===== config.mk =====
export PLATFORM = asap7
export DESIGN_NAME = temp_fan_ctrl
export DESIGN_NICKNAME = d
export VERILOG_FILES = /design/src/rtl/temp_fan_ctrl.sv
export SDC_FILE = /design/constraint.sdc
export NUM_CORES = 1
export LEC_CHECK = 0
export BUFFER_PORTS_ARGS = -buffer_cell BUFx4_ASAP7_75t_R
export CORE_ASPECT_RATIO = 1.25
export CORE_UTILIZATION = 54
export CORNER = TC
export DETAILED_ROUTE_END_ITERATION = 12
export HOLD_SLACK_MARGIN = 15.0
export PLACE_DENSITY = 0.78
export SKIP_CTS_REPAIR_TIMING = 1
export SYNTH_ARGS = -nofsm -noshare
export SYNTH_HDL_FRONTEND = slang
export SYNTH_SLANG_ARGS = --single-unit

===== constraint.sdc =====
# times in ps, capacitances in fF
create_clock -name clk -period 340 [get_ports clk]
set_input_delay 0 -clock clk [delete_from_list [all_inputs] [get_ports clk]]
set_output_delay 0 -clock clk [all_outputs]
set_load 0.5 [all_outputs]

===== src/rtl/temp_fan_ctrl.sv =====
// temp_fan_ctrl: Avalon-MM slave that polls an ADT7301 temperature sensor
// over SPI (mode 3) and drives a fan enable from a hysteresis thermostat
// with a software override.
//
// Ports:
//   clk, reset              system clock, synchronous active-high reset
//   avs_address/read/write  Avalon-MM slave, word addressed, no waitrequest
//   avs_writedata           write data
//   avs_readdata            registered read data, valid one cycle after read
//   temp_cs_n/sclk/din      SPI outputs to the sensor
//   temp_dout               SPI data from the sensor
//   fan_ctrl                fan enable, 1 = on
//
// Register map: 0 TEMP (RO), 1 CTRL (RW), 2 THRESH (RW), 3 STATUS (RO).
module temp_fan_ctrl #(
    parameter int CLK_DIV     = 25,
    parameter int POLL_CYCLES = 50000000
) (
    input  logic        clk,
    input  logic        reset,
    input  logic [1:0]  avs_address,
    input  logic        avs_read,
    output logic [31:0] avs_readdata,
    input  logic        avs_write,
    input  logic [31:0] avs_writedata,
    output logic        temp_cs_n,
    output logic        temp_sclk,
    output logic        temp_din,
    input  logic        temp_dout,
    output logic        fan_ctrl
);

    localparam int DW = $clog2(CLK_DIV + 1);
    localparam int PW = $clog2(POLL_CYCLES + 1);

    typedef enum logic [1:0] {IDLE, CS_SETUP, SHIFT, CS_HOLD} state_t;

    state_t          state;
    logic [DW-1:0]   div_cnt;
    logic [3:0]      bit_cnt;
    logic [15:0]     shift_reg;
    logic [PW-1:0]   poll_cnt;
    logic [13:0]     temp_val;
    logic            temp_valid;
    logic [7:0]      sample_cnt;
    logic            fan_state;
    logic            eval_pend;

    logic            poll_en;
    logic            fan_force;
    logic            auto_en;
    logic [13:0]     on_th;
    logic [13:0]     off_th;

    logic            div_done;
    logic            busy;

    assign div_done = (div_cnt == DW'(CLK_DIV - 1));
    assign busy     = (state != IDLE);

    // Normal-mode command: the sensor input is never driven high.
    assign temp_din = 1'b0;

    logic unused_bits;
    assign unused_bits = ^{avs_writedata[31:30], avs_writedata[15:14], shift_reg[15:14]};

    // Sequencer, SPI pins, sample capture and thermostat.
    always_ff @(posedge clk) begin
        if (reset) begin
            state      <= IDLE;
            temp_cs_n  <= 1'b1;
            temp_sclk  <= 1'b1;
            div_cnt    <= '0;
            bit_cnt    <= '0;
            shift_reg  <= '0;
            poll_cnt   <= '0;
            temp_val   <= '0;
            temp_valid <= 1'b0;
            sample_cnt <= '0;
            fan_state  <= 1'b1;
            eval_pend  <= 1'b0;
        end else begin
            eval_pend <= 1'b0;

            // Thermostat runs one cycle after a capture; ON wins if the
            // thresholds overlap.
            if (eval_pend && auto_en) begin
                if ($signed(temp_val) >= $signed(on_th))
                    fan_state <= 1'b1;
                else if ($signed(temp_val) <= $signed(off_th))
                    fan_state <= 1'b0;
            end

            case (state)
                IDLE: begin
                    temp_cs_n <= 1'b1;
                    temp_sclk <= 1'b1;
                    div_cnt   <= '0;
                    bit_cnt   <= '0;
                    if (!poll_en) begin
                        poll_cnt <= '0;
                    end else if (poll_cnt == PW'(POLL_CYCLES - 1)) begin
                        poll_cnt  <= '0;
                        temp_cs_n <= 1'b0;
                        state     <= CS_SETUP;
                    end else begin
                        poll_cnt <= poll_cnt + 1'b1;
                    end
                end

                CS_SETUP: begin
                    if (div_done) begin
                        div_cnt   <= '0;
                        temp_sclk <= 1'b0;
                        state     <= SHIFT;
                    end else begin
                        div_cnt <= div_cnt + 1'b1;
                    end
                end

                // Each bit: CLK_DIV cycles low, then CLK_DIV cycles high.
                // Data is captured on the cycle sclk is driven high.
                SHIFT: begin
                    if (!div_done) begin
                        div_cnt <= div_cnt + 1'b1;
                    end else begin
                        div_cnt <= '0;
                        if (!temp_sclk) begin
                            temp_sclk <= 1'b1;
                            shift_reg <= {shift_reg[14:0], temp_dout};
                        end else if (bit_cnt == 4'd15) begin
                            temp_cs_n  <= 1'b1;
                            temp_val   <= shift_reg[13:0];
                            temp_valid <= 1'b1;
                            sample_cnt <= sample_cnt + 1'b1;
                            eval_pend  <= 1'b1;
                            state      <= CS_HOLD;
                        end else begin
                            bit_cnt   <= bit_cnt + 1'b1;
                            temp_sclk <= 1'b0;
                        end
                    end
                end

                CS_HOLD: begin
                    if (div_done) begin
                        div_cnt <= '0;
                        state   <= IDLE;
                    end else begin
                        div_cnt <= div_cnt + 1'b1;
                    end
                end

                default: state <= IDLE;
            endcase
        end
    end

    // Bus registers, read mux and fan output.
    always_ff @(posedge clk) begin
        if (reset) begin
            avs_readdata <= '0;
            poll_en      <= 1'b1;
            fan_force    <= 1'b0;
            auto_en      <= 1'b1;
            on_th        <= 14'h0A00;
            off_th       <= 14'h0780;
            fan_ctrl     <= 1'b1;
        end else begin
            fan_ctrl <= fan_force | (auto_en & fan_state);

            // Read samples pre-write values, so a same-cycle write is
            // visible only on a later read.
            if (avs_read) begin
                case (avs_address)
                    2'd0: avs_readdata <= {temp_valid, 17'b0, temp_val};
                    2'd1: avs_readdata <= {29'b0, auto_en, fan_force, poll_en};
                    2'd2: avs_readdata <= {2'b0, off_th, 2'b0, on_th};
                    default: avs_readdata <= {16'b0, sample_cnt, 6'b0, fan_state, busy};
                endcase
            end

            if (avs_write) begin
                case (avs_address)
                    2'd1: begin
                        poll_en   <= avs_writedata[0];
                        fan_force <= avs_writedata[1];
                        auto_en   <= avs_writedata[2];
                    end
                    2'd2: begin
                        on_th  <= avs_writedata[13:0];
                        off_th <= avs_writedata[29:16];
                    end
                    default: ;
                endcase
            end
        end
    end

endmodule


==> results of run 1 <==
## cell usage in the layout (no fill, tap or decap), drive strengths merged, types with 5 or more instances in the layout
master | Yosys | routed
AND2 | 34 | 34
AND3 | 32 | 32
AO21 | 20 | 20
AO22 | 6 | 6
AOI21 | 7 | 7
AOI211 | 5 | 5
BUF | 46 | 252
DFFHQN | 141 | 141
INV | 98 | 103
NAND2 | 97 | 97
NOR2 | 7 | 7
OA21 | 18 | 18
OA211 | 82 | 82
OAI21 | 17 | 17
OAI22 | 15 | 15
OR2 | 20 | 20
OR3 | 35 | 35
OR4 | 18 | 18
OR5 | 6 | 6
XNOR2 | 16 | 16
XOR2 | 11 | 11
## cells by family after synthesis
| logic type | after synthesis |
|---|---|
| compound gates | 185 |
| xor+xnor | 27 |
| fa+ha+maj | 2 |
| buf+inv | 144 |
| flops | 141 |
| other cells | 1 |
| simple gates | 258 |
## critical path: stages, from the launching register on
cell and delay, ps:
DFFHQNx1 65, OR5x1 57, OR5x1 53, OR4x1 54, OR3x1 36, XOR2x2 35, AND2x4 18
## synth_stat cells, types with 5 or more instances
cell / n
INVx1: 98
AO21x1: 20
XOR2x2: 11
NAND2x1: 97
DFFHQNx1: 141
OR3x1: 35
AOI21x1: 7
AND3x1: 32
OR2x2: 20
AOI211x1: 5
OR4x1: 18
OA211x2: 82
OAI22x1: 15
OR5x1: 6
NOR2x1: 7
AND2x2: 33
BUFx2: 46
AO22x1: 6
OAI21x1: 17
OA21x2: 18
XNOR2x2: 16
## worst max path at each step
stage	depth (start not counted)	startpoint	to
after floorplan	6	poll_cnt[10]	poll_cnt[20]
after global placement	6	poll_cnt[9]	poll_cnt[20]
after detailed placement	6	poll_cnt[9]	poll_cnt[20]
after CTS	6	poll_cnt[9]	poll_cnt[20]
after global routing	6	poll_cnt[9]	poll_cnt[20]
final	6	poll_cnt[9]	poll_cnt[20]
## final cells by class
type                    count  area, um2
well taps                 110      3.208
inverters                  98      4.301
multi-input cells         472      50.34
tie cells                   2    0.08748
fillers                   800      55.01
repair buffers            226      19.01
clock buffers              26      5.322
flip-flops and latches    141      41.12
clock inverters             5     0.4228
## power by group through the flow
| stage | logic, mW | registers, mW | clock network, mW |
|---|---|---|---|
| after floorplan | 0.0606 | 0.529 | 0 |
| after global placement | 0.0812 | 0.531 | 0 |
| after detailed placement | 0.0821 | 0.531 | 0 |
| after CTS | 0.0825 | 0.516 | 0.527 |
| after global routing | 0.112 | 0.515 | 0.545 |
| final | 0.108 | 0.516 | 0.525 |
## through the flow
stage / cells / area (um2)
floorplan: 759 / 99.19
detailed placement: 913 / 108.2
global placement: 913 / 108.2
finish: 1080 / 123.8
global route: 1080 / 123.8
CTS: 944 / 113.9
## metal layers
metal | vias to the layer above | routed length [um] | track usage (%)
M5 | 0 | 52 | 2.576
M4 | 56 | 160 | 3.105
M7 | - | 0 | 0
M2 | 4112 | 738 | 20.67
M1 | 3000 | - | -
M3 | 409 | 1126 | 20.72
M6 | 0 | 0 | 0
==> results.json, run 1 <==
{
  "outcome": "complete, no violations",
  "clockPowerShare_pct": 45.7,
  "die_w_um": 14.12,
  "synth_area_leaders": "DFFHQNx1 41%, OA211x2 9.6%, NAND2x1 8.6%",
  "reg2regPathDepth": 6,
  "synth_xor_area_share_pct": 4.368,
  "synth-compound-area-share_pct": 22.59,
  "drt-pass1-iter-count": 3,
  "overflow": 0,
  "r2r_slack_ps": 7,
  "wl_per_cell_um": 1.924,
  "max_freq_mhz": 2999,
  "clockBufferDepth": 2,
  "clk_latency_ps": 86,
  "final_util_pct": 69.24,
  "gr-usage-all-layers_pct": 9.703,
  "mappedNetlistArea_um2": 99.14,
  "synth_top_area_share_pct": 41.47,
  "crit_type": "register to register",
  "die_area_um2": 242.1,
  "drtAntennaViolNets": 0,
  "ys_ff_latch": 141,
  "grt_pass1_vias": 6454,
  "power_switching_uw": 251.3,
  "seqPwrFrac_pct": 44.9,
  "worstPathMaxFanout": 5,
  "coreArea_um2": 178.8,
  "n_antenna_cell": 0,
  "worst_hold_path_type": "input pin to register",
  "cap_violations": 0,
  "yosysSeqAreaShare_pct": 41.47,
  "tightest_slew_ps": 168.3,
  "top_regs": "avs_readdata (31), poll_cnt (26)",
  "dp_slack_ps": 9.188,
  "start_util_pct": 55.44,
  "ios": 75,
  "holdPathEnd": "auto_en",
  "htreeDepth": 4,
  "regMostFlops": "avs_readdata",
  "dp_hpwl_mm": 1.373,
  "numCtsBuffers": 17,
  "cts_sinks": 141,
  "r2r-start": "poll_cnt[9]",
  "leakagePower_nw": 124.2,
  "critPathArrivalTime_ps": 404,
  "rsz0062_at_grt": "no",
  "finalCritPeriodShare_pct": 98.08,
  "ys_types": 35,
  "synth_comb_area_leader": "simple AND/OR/NAND/NOR gates",
  "peakVddDrop_v": 0.004036,
  "yosysWarnings": 1,
  "setup_tns_ps": 0,
  "wirelength_mm": 2.078,
  "maxSlewHeadroom_pct": 47.39,
  "grt_pass1_wl_mm": 3.074,
  "combinationalPowerShare_pct": 9.4,
  "endpoint_kind": "register",
  "drtIter0Drc": 130,
  "die_y_um": 17.15,
  "setup_viol": 0,
  "worstHoldPathCells": 6,
  "drive_above_1_share_pct": 46.49,
  "power.density_nw_per_um2": 9279,
  "yosys.area.top_type": "DFFHQNx1",
  "yosys.area_share.adder_pct": 0.2647,
  "timing.hold.worst.start": "avs_writedata[2]",
  "timing.hold.ws_ps": 20.51,
  "rows": 55,
  "syn_area_per_cell_um2": 0.1308,
  "syn_to_final_growth_pct": 24.88,
  "required_ps": 411,
  "p_int_uw": 897.4,
  "finalClockSkew_ps": 6.551,
  "largest_reg_flops": 31,
  "route.detailed.drc": 0,
  "clk_pin_slew_ps": 16,
  "period_minus_slack_ps": 333.5,
  "nets": 997,
  "gp_congestion": 0.5477,
  "synth_simple_gate_area_share_pct": 23.56,
  "vias": 7577,
  "rr_endpoint": "poll_cnt[20]",
  "cts_root_buf": "BUFx4",
  "netlist_instances": 758,
  "synth_ff_type": "DFFHQNx1",
  "slew_violations": 0,
  "synthArstFlopShare_pct": 0,
  "grt_start_max_net_pins": 57,
  "cts_tree": "built",
  "crit_path_start_kind": "register",
  "hold_viol": 0,
  "viasPerCell": 7.016,
  "port_buffers": 68,
  "finalWorstSetupSlack_ps": 6.525,
  "switching_share_pct": 21.87,
  "fin_total_pwr_mw": 1.149
}
No activity file was read; power rests on OpenSTA's default activity.
==> run 2, diff against run 1 <==
--- a/config.mk
+++ b/config.mk
@@ -7,6 +7,7 @@
 export LEC_CHECK = 0
 export BUFFER_PORTS_ARGS = -buffer_cell BUFx4_ASAP7_75t_R
 export CORE_ASPECT_RATIO = 1.25
+export CORE_MARGIN = 3
 export CORE_UTILIZATION = 54
 export CORNER = TC
 export DETAILED_ROUTE_END_ITERATION = 12
==> run 2 against run 1 <==
  * Clock power hardly changed
  * Worst setup slack improved by 2.0 ps
  * Core utilization barely moved
  * Maximum frequency rose by 0.60%
  * Wire length rose by 4.3%
  * Final cell count is essentially flat
  * Largest cell class unchanged
  * Die area increased by 58%
  * Count of clock-buffer cells in the layout up 1
==> results.json, run 2 (same netlist as run 1, synthesis figures left out) <==
{
  "hold_viol": 0,
  "postLayoutCellArea_um2": 123.8,
  "rows": 55,
  "n_antenna_cell": 0,
  "required_ps": 410,
  "coreArea_um2": 178.8,
  "dp_cells": 913,
  "start_util_pct": 55.44,
  "crit_path_start_kind": "register",
  "drtIter0Drc": 130,
  "cts_tree": "built",
  "drive_above_1_share_pct": 46.55,
  "gr-usage-all-layers_pct": 6.245,
  "critPathArrivalTime_ps": 401,
  "slew_violations": 0,
  "combinationalPowerShare_pct": 9.4,
  "die_area_um2": 383.2,
  "outcome": "complete, no violations",
  "clockBufferDepth": 2,
  "cap_violations": 0,
  "clk_latency_ps": 86,
  "endpoint_kind": "register",
  "dp_slack_ps": 11.79,
  "power_switching_uw": 249.5,
  "final_common_cell": "DFFHQNx1",
  "crit_type": "register to register",
  "worst_hold_path_type": "input pin to register",
  "clockPowerShare_pct": 45.7,
  "most-common-layout-cells": "141 x DFFHQNx1, 138 x BUFx2, 97 x INVx1, 97 x NAND2x1, 82 x OA211x2",
  "top_regs": "avs_readdata (31), poll_cnt (26)",
  "route.detailed.drc": 0,
  "syn_to_final_growth_pct": 24.85,
  "leakagePower_nw": 124.0,
  "wirelength_mm": 2.167,
  "gp_congestion": 0.5425,
  "finalCritPeriodShare_pct": 97.50,
  "rsz0062_at_grt": "no",
  "cts_sinks": 141,
  "power.density_nw_per_um2": 9267,
  "ios": 75,
  "vias": 7532,
  "maxSlewHeadroom_pct": 48.39,
  "overflow": 0,
  "wl_per_cell_um": 2.005,
  "die_y_um": 21.15,
  "viasPerCell": 6.968,
  "switching_share_pct": 21.75,
  "setup_viol": 0,
  "die_w_um": 18.12,
  "clk_pin_slew_ps": 15,
  "timing.hold.ws_ps": 19.73,
  "fin_total_pwr_mw": 1.147,
  "nets": 997,
  "max_freq_mhz": 3017,
  "finalWorstSetupSlack_ps": 8.515,
  "final_util_pct": 69.22,
  "htreeDepth": 4,
  "grt_pass1_vias": 6389,
  "stdcell_count": 1081,
  "largest_reg_flops": 31,
  "grt_start_max_net_pins": 37,
  "grt_pass1_wl_mm": 3.150,
  "placed_cell_area_um2": 108.1,
  "regMostFlops": "avs_readdata",
  "finalClockSkew_ps": 6.698,
  "period_minus_slack_ps": 331.5,
  "seqPwrFrac_pct": 45.0,
  "dp_hpwl_mm": 1.514,
  "cts_root_buf": "BUFx4",
  "peakVddDrop_v": 0.004102,
  "worstPathMaxFanout": 5,
  "drt-pass1-iter-count": 4,
  "p_int_uw": 897.4,
  "numCtsBuffers": 17,
  "port_buffers": 68,
  "setup_tns_ps": 0,
  "tightest_slew_ps": 165.1,
  "drtAntennaViolNets": 0
}
## run 2: power by group through the flow
stage / Sequential [mW] / Combinational, mW / Clock, mW
floorplan: 0.529 / 0.0606 / 0
CTS: 0.516 / 0.0823 / 0.529
global placement: 0.531 / 0.0811 / 0
finish: 0.516 / 0.107 / 0.524
global route: 0.516 / 0.112 / 0.543
detailed placement: 0.531 / 0.0820 / 0
## run 2: worst paths after layout
kind	start	endpoint	slack, ps	cells past startpoint
setup reg to reg	poll_cnt[9]	poll_cnt[20]	9	6
setup / recovery	poll_cnt[9]	poll_cnt[20]	9	6
hold reg to reg	temp_valid	temp_valid	54	1
hold / removal	reset	poll_cnt[24]	20	6
## run 2: per-layer routing
layer  track usage, %  wire length, um  up-vias
M1                  -                -     3001
M2              13.03              787     4067
M3              12.81             1131      402
M4              2.487              185       60
M5              1.935               63        2
M6                  0                0        0
M7                  0                0        -
## run 2: critical path, stage by stage (launching register included)
cell and delay [ps]:
DFFHQNx1 64, OR5x1 56, OR5x1 54, OR4x1 54
OR3x1 36, XOR2x2 35, AND2x4 18
## run 2: area by class of cell
cell class / count / area, um2
Timing Repair Buffer: 226 / 18.95
Inverter: 98 / 4.301
Clock buffer: 27 / 5.351
Fill cell: 787 / 55.04
Multi-Input combinational cell: 472 / 50.34
Tie cell: 2 / 0.08748
Clock inverter: 5 / 0.4228
Tap cell: 110 / 3.208
Sequential cell: 141 / 41.12
==> run 3, diff against run 2 <==
--- a/config.mk
+++ b/config.mk
@@ -6,7 +6,7 @@
 export NUM_CORES = 1
 export LEC_CHECK = 0
 export BUFFER_PORTS_ARGS = -buffer_cell BUFx4_ASAP7_75t_R
-export CORE_ASPECT_RATIO = 1.25
+export CORE_ASPECT_RATIO = 2
 export CORE_MARGIN = 3
 export CORE_UTILIZATION = 54
 export CORNER = TC
@@ -14,6 +14,7 @@
 export HOLD_SLACK_MARGIN = 15.0
 export PLACE_DENSITY = 0.78
 export SKIP_CTS_REPAIR_TIMING = 1
+export SLEW_MARGIN = 40
 export SYNTH_ARGS = -nofsm -noshare
 export SYNTH_HDL_FRONTEND = slang
 export SYNTH_SLANG_ARGS = --single-unit
==> run 3 against run 2 <==
  * Non-clock buffer count grew 1
  * Worst setup slack is essentially flat
  * Wire length rose by 4.4%
  * First-iteration DRC count increased by 56%
  * Core utilization grew 0.73 points
  * Hold slack worse by 1.1 ps
  * Die area is 2.3% higher
==> results.json, run 3 (same netlist as run 1, synthesis figures left out) <==
{
  "numCtsBuffers": 17,
  "rsz0062_at_grt": "no",
  "grt_pass1_wl_mm": 3.295,
  "postLayoutCellArea_um2": 125.7,
  "viasPerCell": 6.673,
  "top_regs": "avs_readdata (31), poll_cnt (26)",
  "critPathArrivalTime_ps": 401,
  "worstPathCellList": "OR4x1 > OR5x1 > OR4x1 > OR3x1 > XOR2x2 > AND2x4",
  "vias": 7407,
  "endpoint_kind": "register",
  "max_freq_mhz": 3017,
  "setup_tns_ps": 0,
  "maxSlewHeadroom_pct": 48.43,
  "drtIter0Drc": 203,
  "dp_hpwl_mm": 1.643,
  "htreeDepth": 4,
  "placed_cell_area_um2": 109.5,
  "rows": 70,
  "die_area_um2": 392.0,
  "cp_common_cell": "OR4x1",
  "drt-pass1-iter-count": 4,
  "dp_slack_ps": 13.01,
  "crit_buf_inv": 0,
  "multi_input_area_um2": 50.34,
  "finalClockSkew_ps": 5.629,
  "final_common_cell": "DFFHQNx1",
  "worstPathMaxFanout": 6,
  "seq_area_um2": 41.12,
  "largest_reg_flops": 31,
  "syn_to_final_growth_pct": 26.73,
  "setup_viol": 0,
  "die_y_um": 25.16,
  "cts_tree": "built",
  "finalCritPeriodShare_pct": 97.49,
  "port_buffers": 68,
  "start_util_pct": 55.19,
  "regMostFlops": "avs_readdata",
  "gp_congestion": 0.5636,
  "hold_viol": 0,
  "clk_latency_ps": 85,
  "drive_above_1_share_pct": 46.49,
  "tightest_slew_ps": 165.0,
  "fill_cells": 879,
  "worst_hold_path_type": "input pin to register",
  "route.detailed.drc": 0,
  "drtAntennaViolNets": 0,
  "die_w_um": 15.58,
  "required_ps": 409,
  "outcome": "complete, no violations",
  "cts_root_buf": "BUFx4",
  "clockBufferDepth": 2,
  "clk_pin_slew_ps": 16,
  "nets": 998,
  "cp_slowest_cell": "DFFHQNx1",
  "crit_path_start_kind": "register",
  "slew_violations": 0,
  "grt_start_max_net_pins": 44,
  "coreArea_um2": 179.6,
  "power.density_nw_per_um2": 9646,
  "path_delay_family": "simple AND/OR/NAND/NOR gates",
  "dp_cells": 948,
  "cap_violations": 0,
  "n_antenna_cell": 0,
  "peakVddDrop_v": 0.005661,
  "ios": 75,
  "fin_total_pwr_mw": 1.212,
  "grt_pass1_vias": 6622,
  "crit_type": "register to register",
  "stdcell_count": 1110,
  "cp_slowest_stage_delay_ps": 61,
  "period_minus_slack_ps": 331.5,
  "wl_per_cell_um": 2.039,
  "cts_sinks": 141,
  "finalWorstSetupSlack_ps": 8.534,
  "overflow": 0,
  "gr-usage-all-layers_pct": 6.428,
  "wirelength_mm": 2.263,
  "leakagePower_nw": 126.2,
  "most-common-layout-cells": "141 x DFFHQNx1, 132 x BUFx2, 97 x INVx1, 97 x NAND2x1, 82 x OA211x2"
}
[run 3: changes by cell type in the layout (fill, tap and decap cells not counted)]
cell / change
BUFx10: +2
BUFx2: -6
BUFx24: +2
BUFx3: +3
BUFx4f: -2
BUFx6f: +2
INVx3: -1
INVx5: -1
[run 3: per-stage QoR]
step           utilization (%)  hold slack (ps)
2_1_floorplan                -            8.409
3_3_place_gp             60.97            35.43
3_5_place_dp             60.97            34.45
4_1_cts                  64.59           -55.19
5_1_grt                  69.95            15.40
6_report                 69.95            18.68
[run 3: final cells by class]
| cell class | count | area share (%) |
|---|---|---|
| multi-input combinational | 472 | 40.07 |
| sequential | 141 | 32.72 |
| timing repair buffer | 227 | 15.29 |
| clock buffer | 27 | 4.978 |
| inverter | 98 | 3.423 |
| tap | 140 | 3.249 |
| clock inverter | 3 | 0.1973 |
| tie | 2 | 0.06962 |
[run 3: path summary, 6_finish.rpt]
path,startpoint,to,slack (ps),cells after the start
setup / recovery,poll_cnt[4],poll_cnt[20],9,6
hold / removal,avs_writedata[26],off_th[10],19,6
setup reg to reg,poll_cnt[4],poll_cnt[20],9,6
hold reg to reg,temp_valid,temp_valid,54,1
[run 3: routing by layer]
metal	routed length, um	global-route usage (%)	vias to the layer above
M2	725	10.92	4017
M7	0	0	-
M1	-	-	3001
M6	0	0	0
M4	151	2.188	72
M3	1312	15.33	317
M5	73	2.277	0
[run 3: power breakdown]
group,internal (mW),leakage [nW],switching [mW]
combinational,0.0634,85.3,0.0449
sequential,0.505,31.0,0.0102
clock,0.393,9.85,0.195
total,0.962,126,0.250
[run 3: tightest hold or removal path: stages]
cell and delay [ps]:
BUFx2 15, BUFx4 24, BUFx2 18, OR2x2 22
BUFx2 18, AO21x1 19
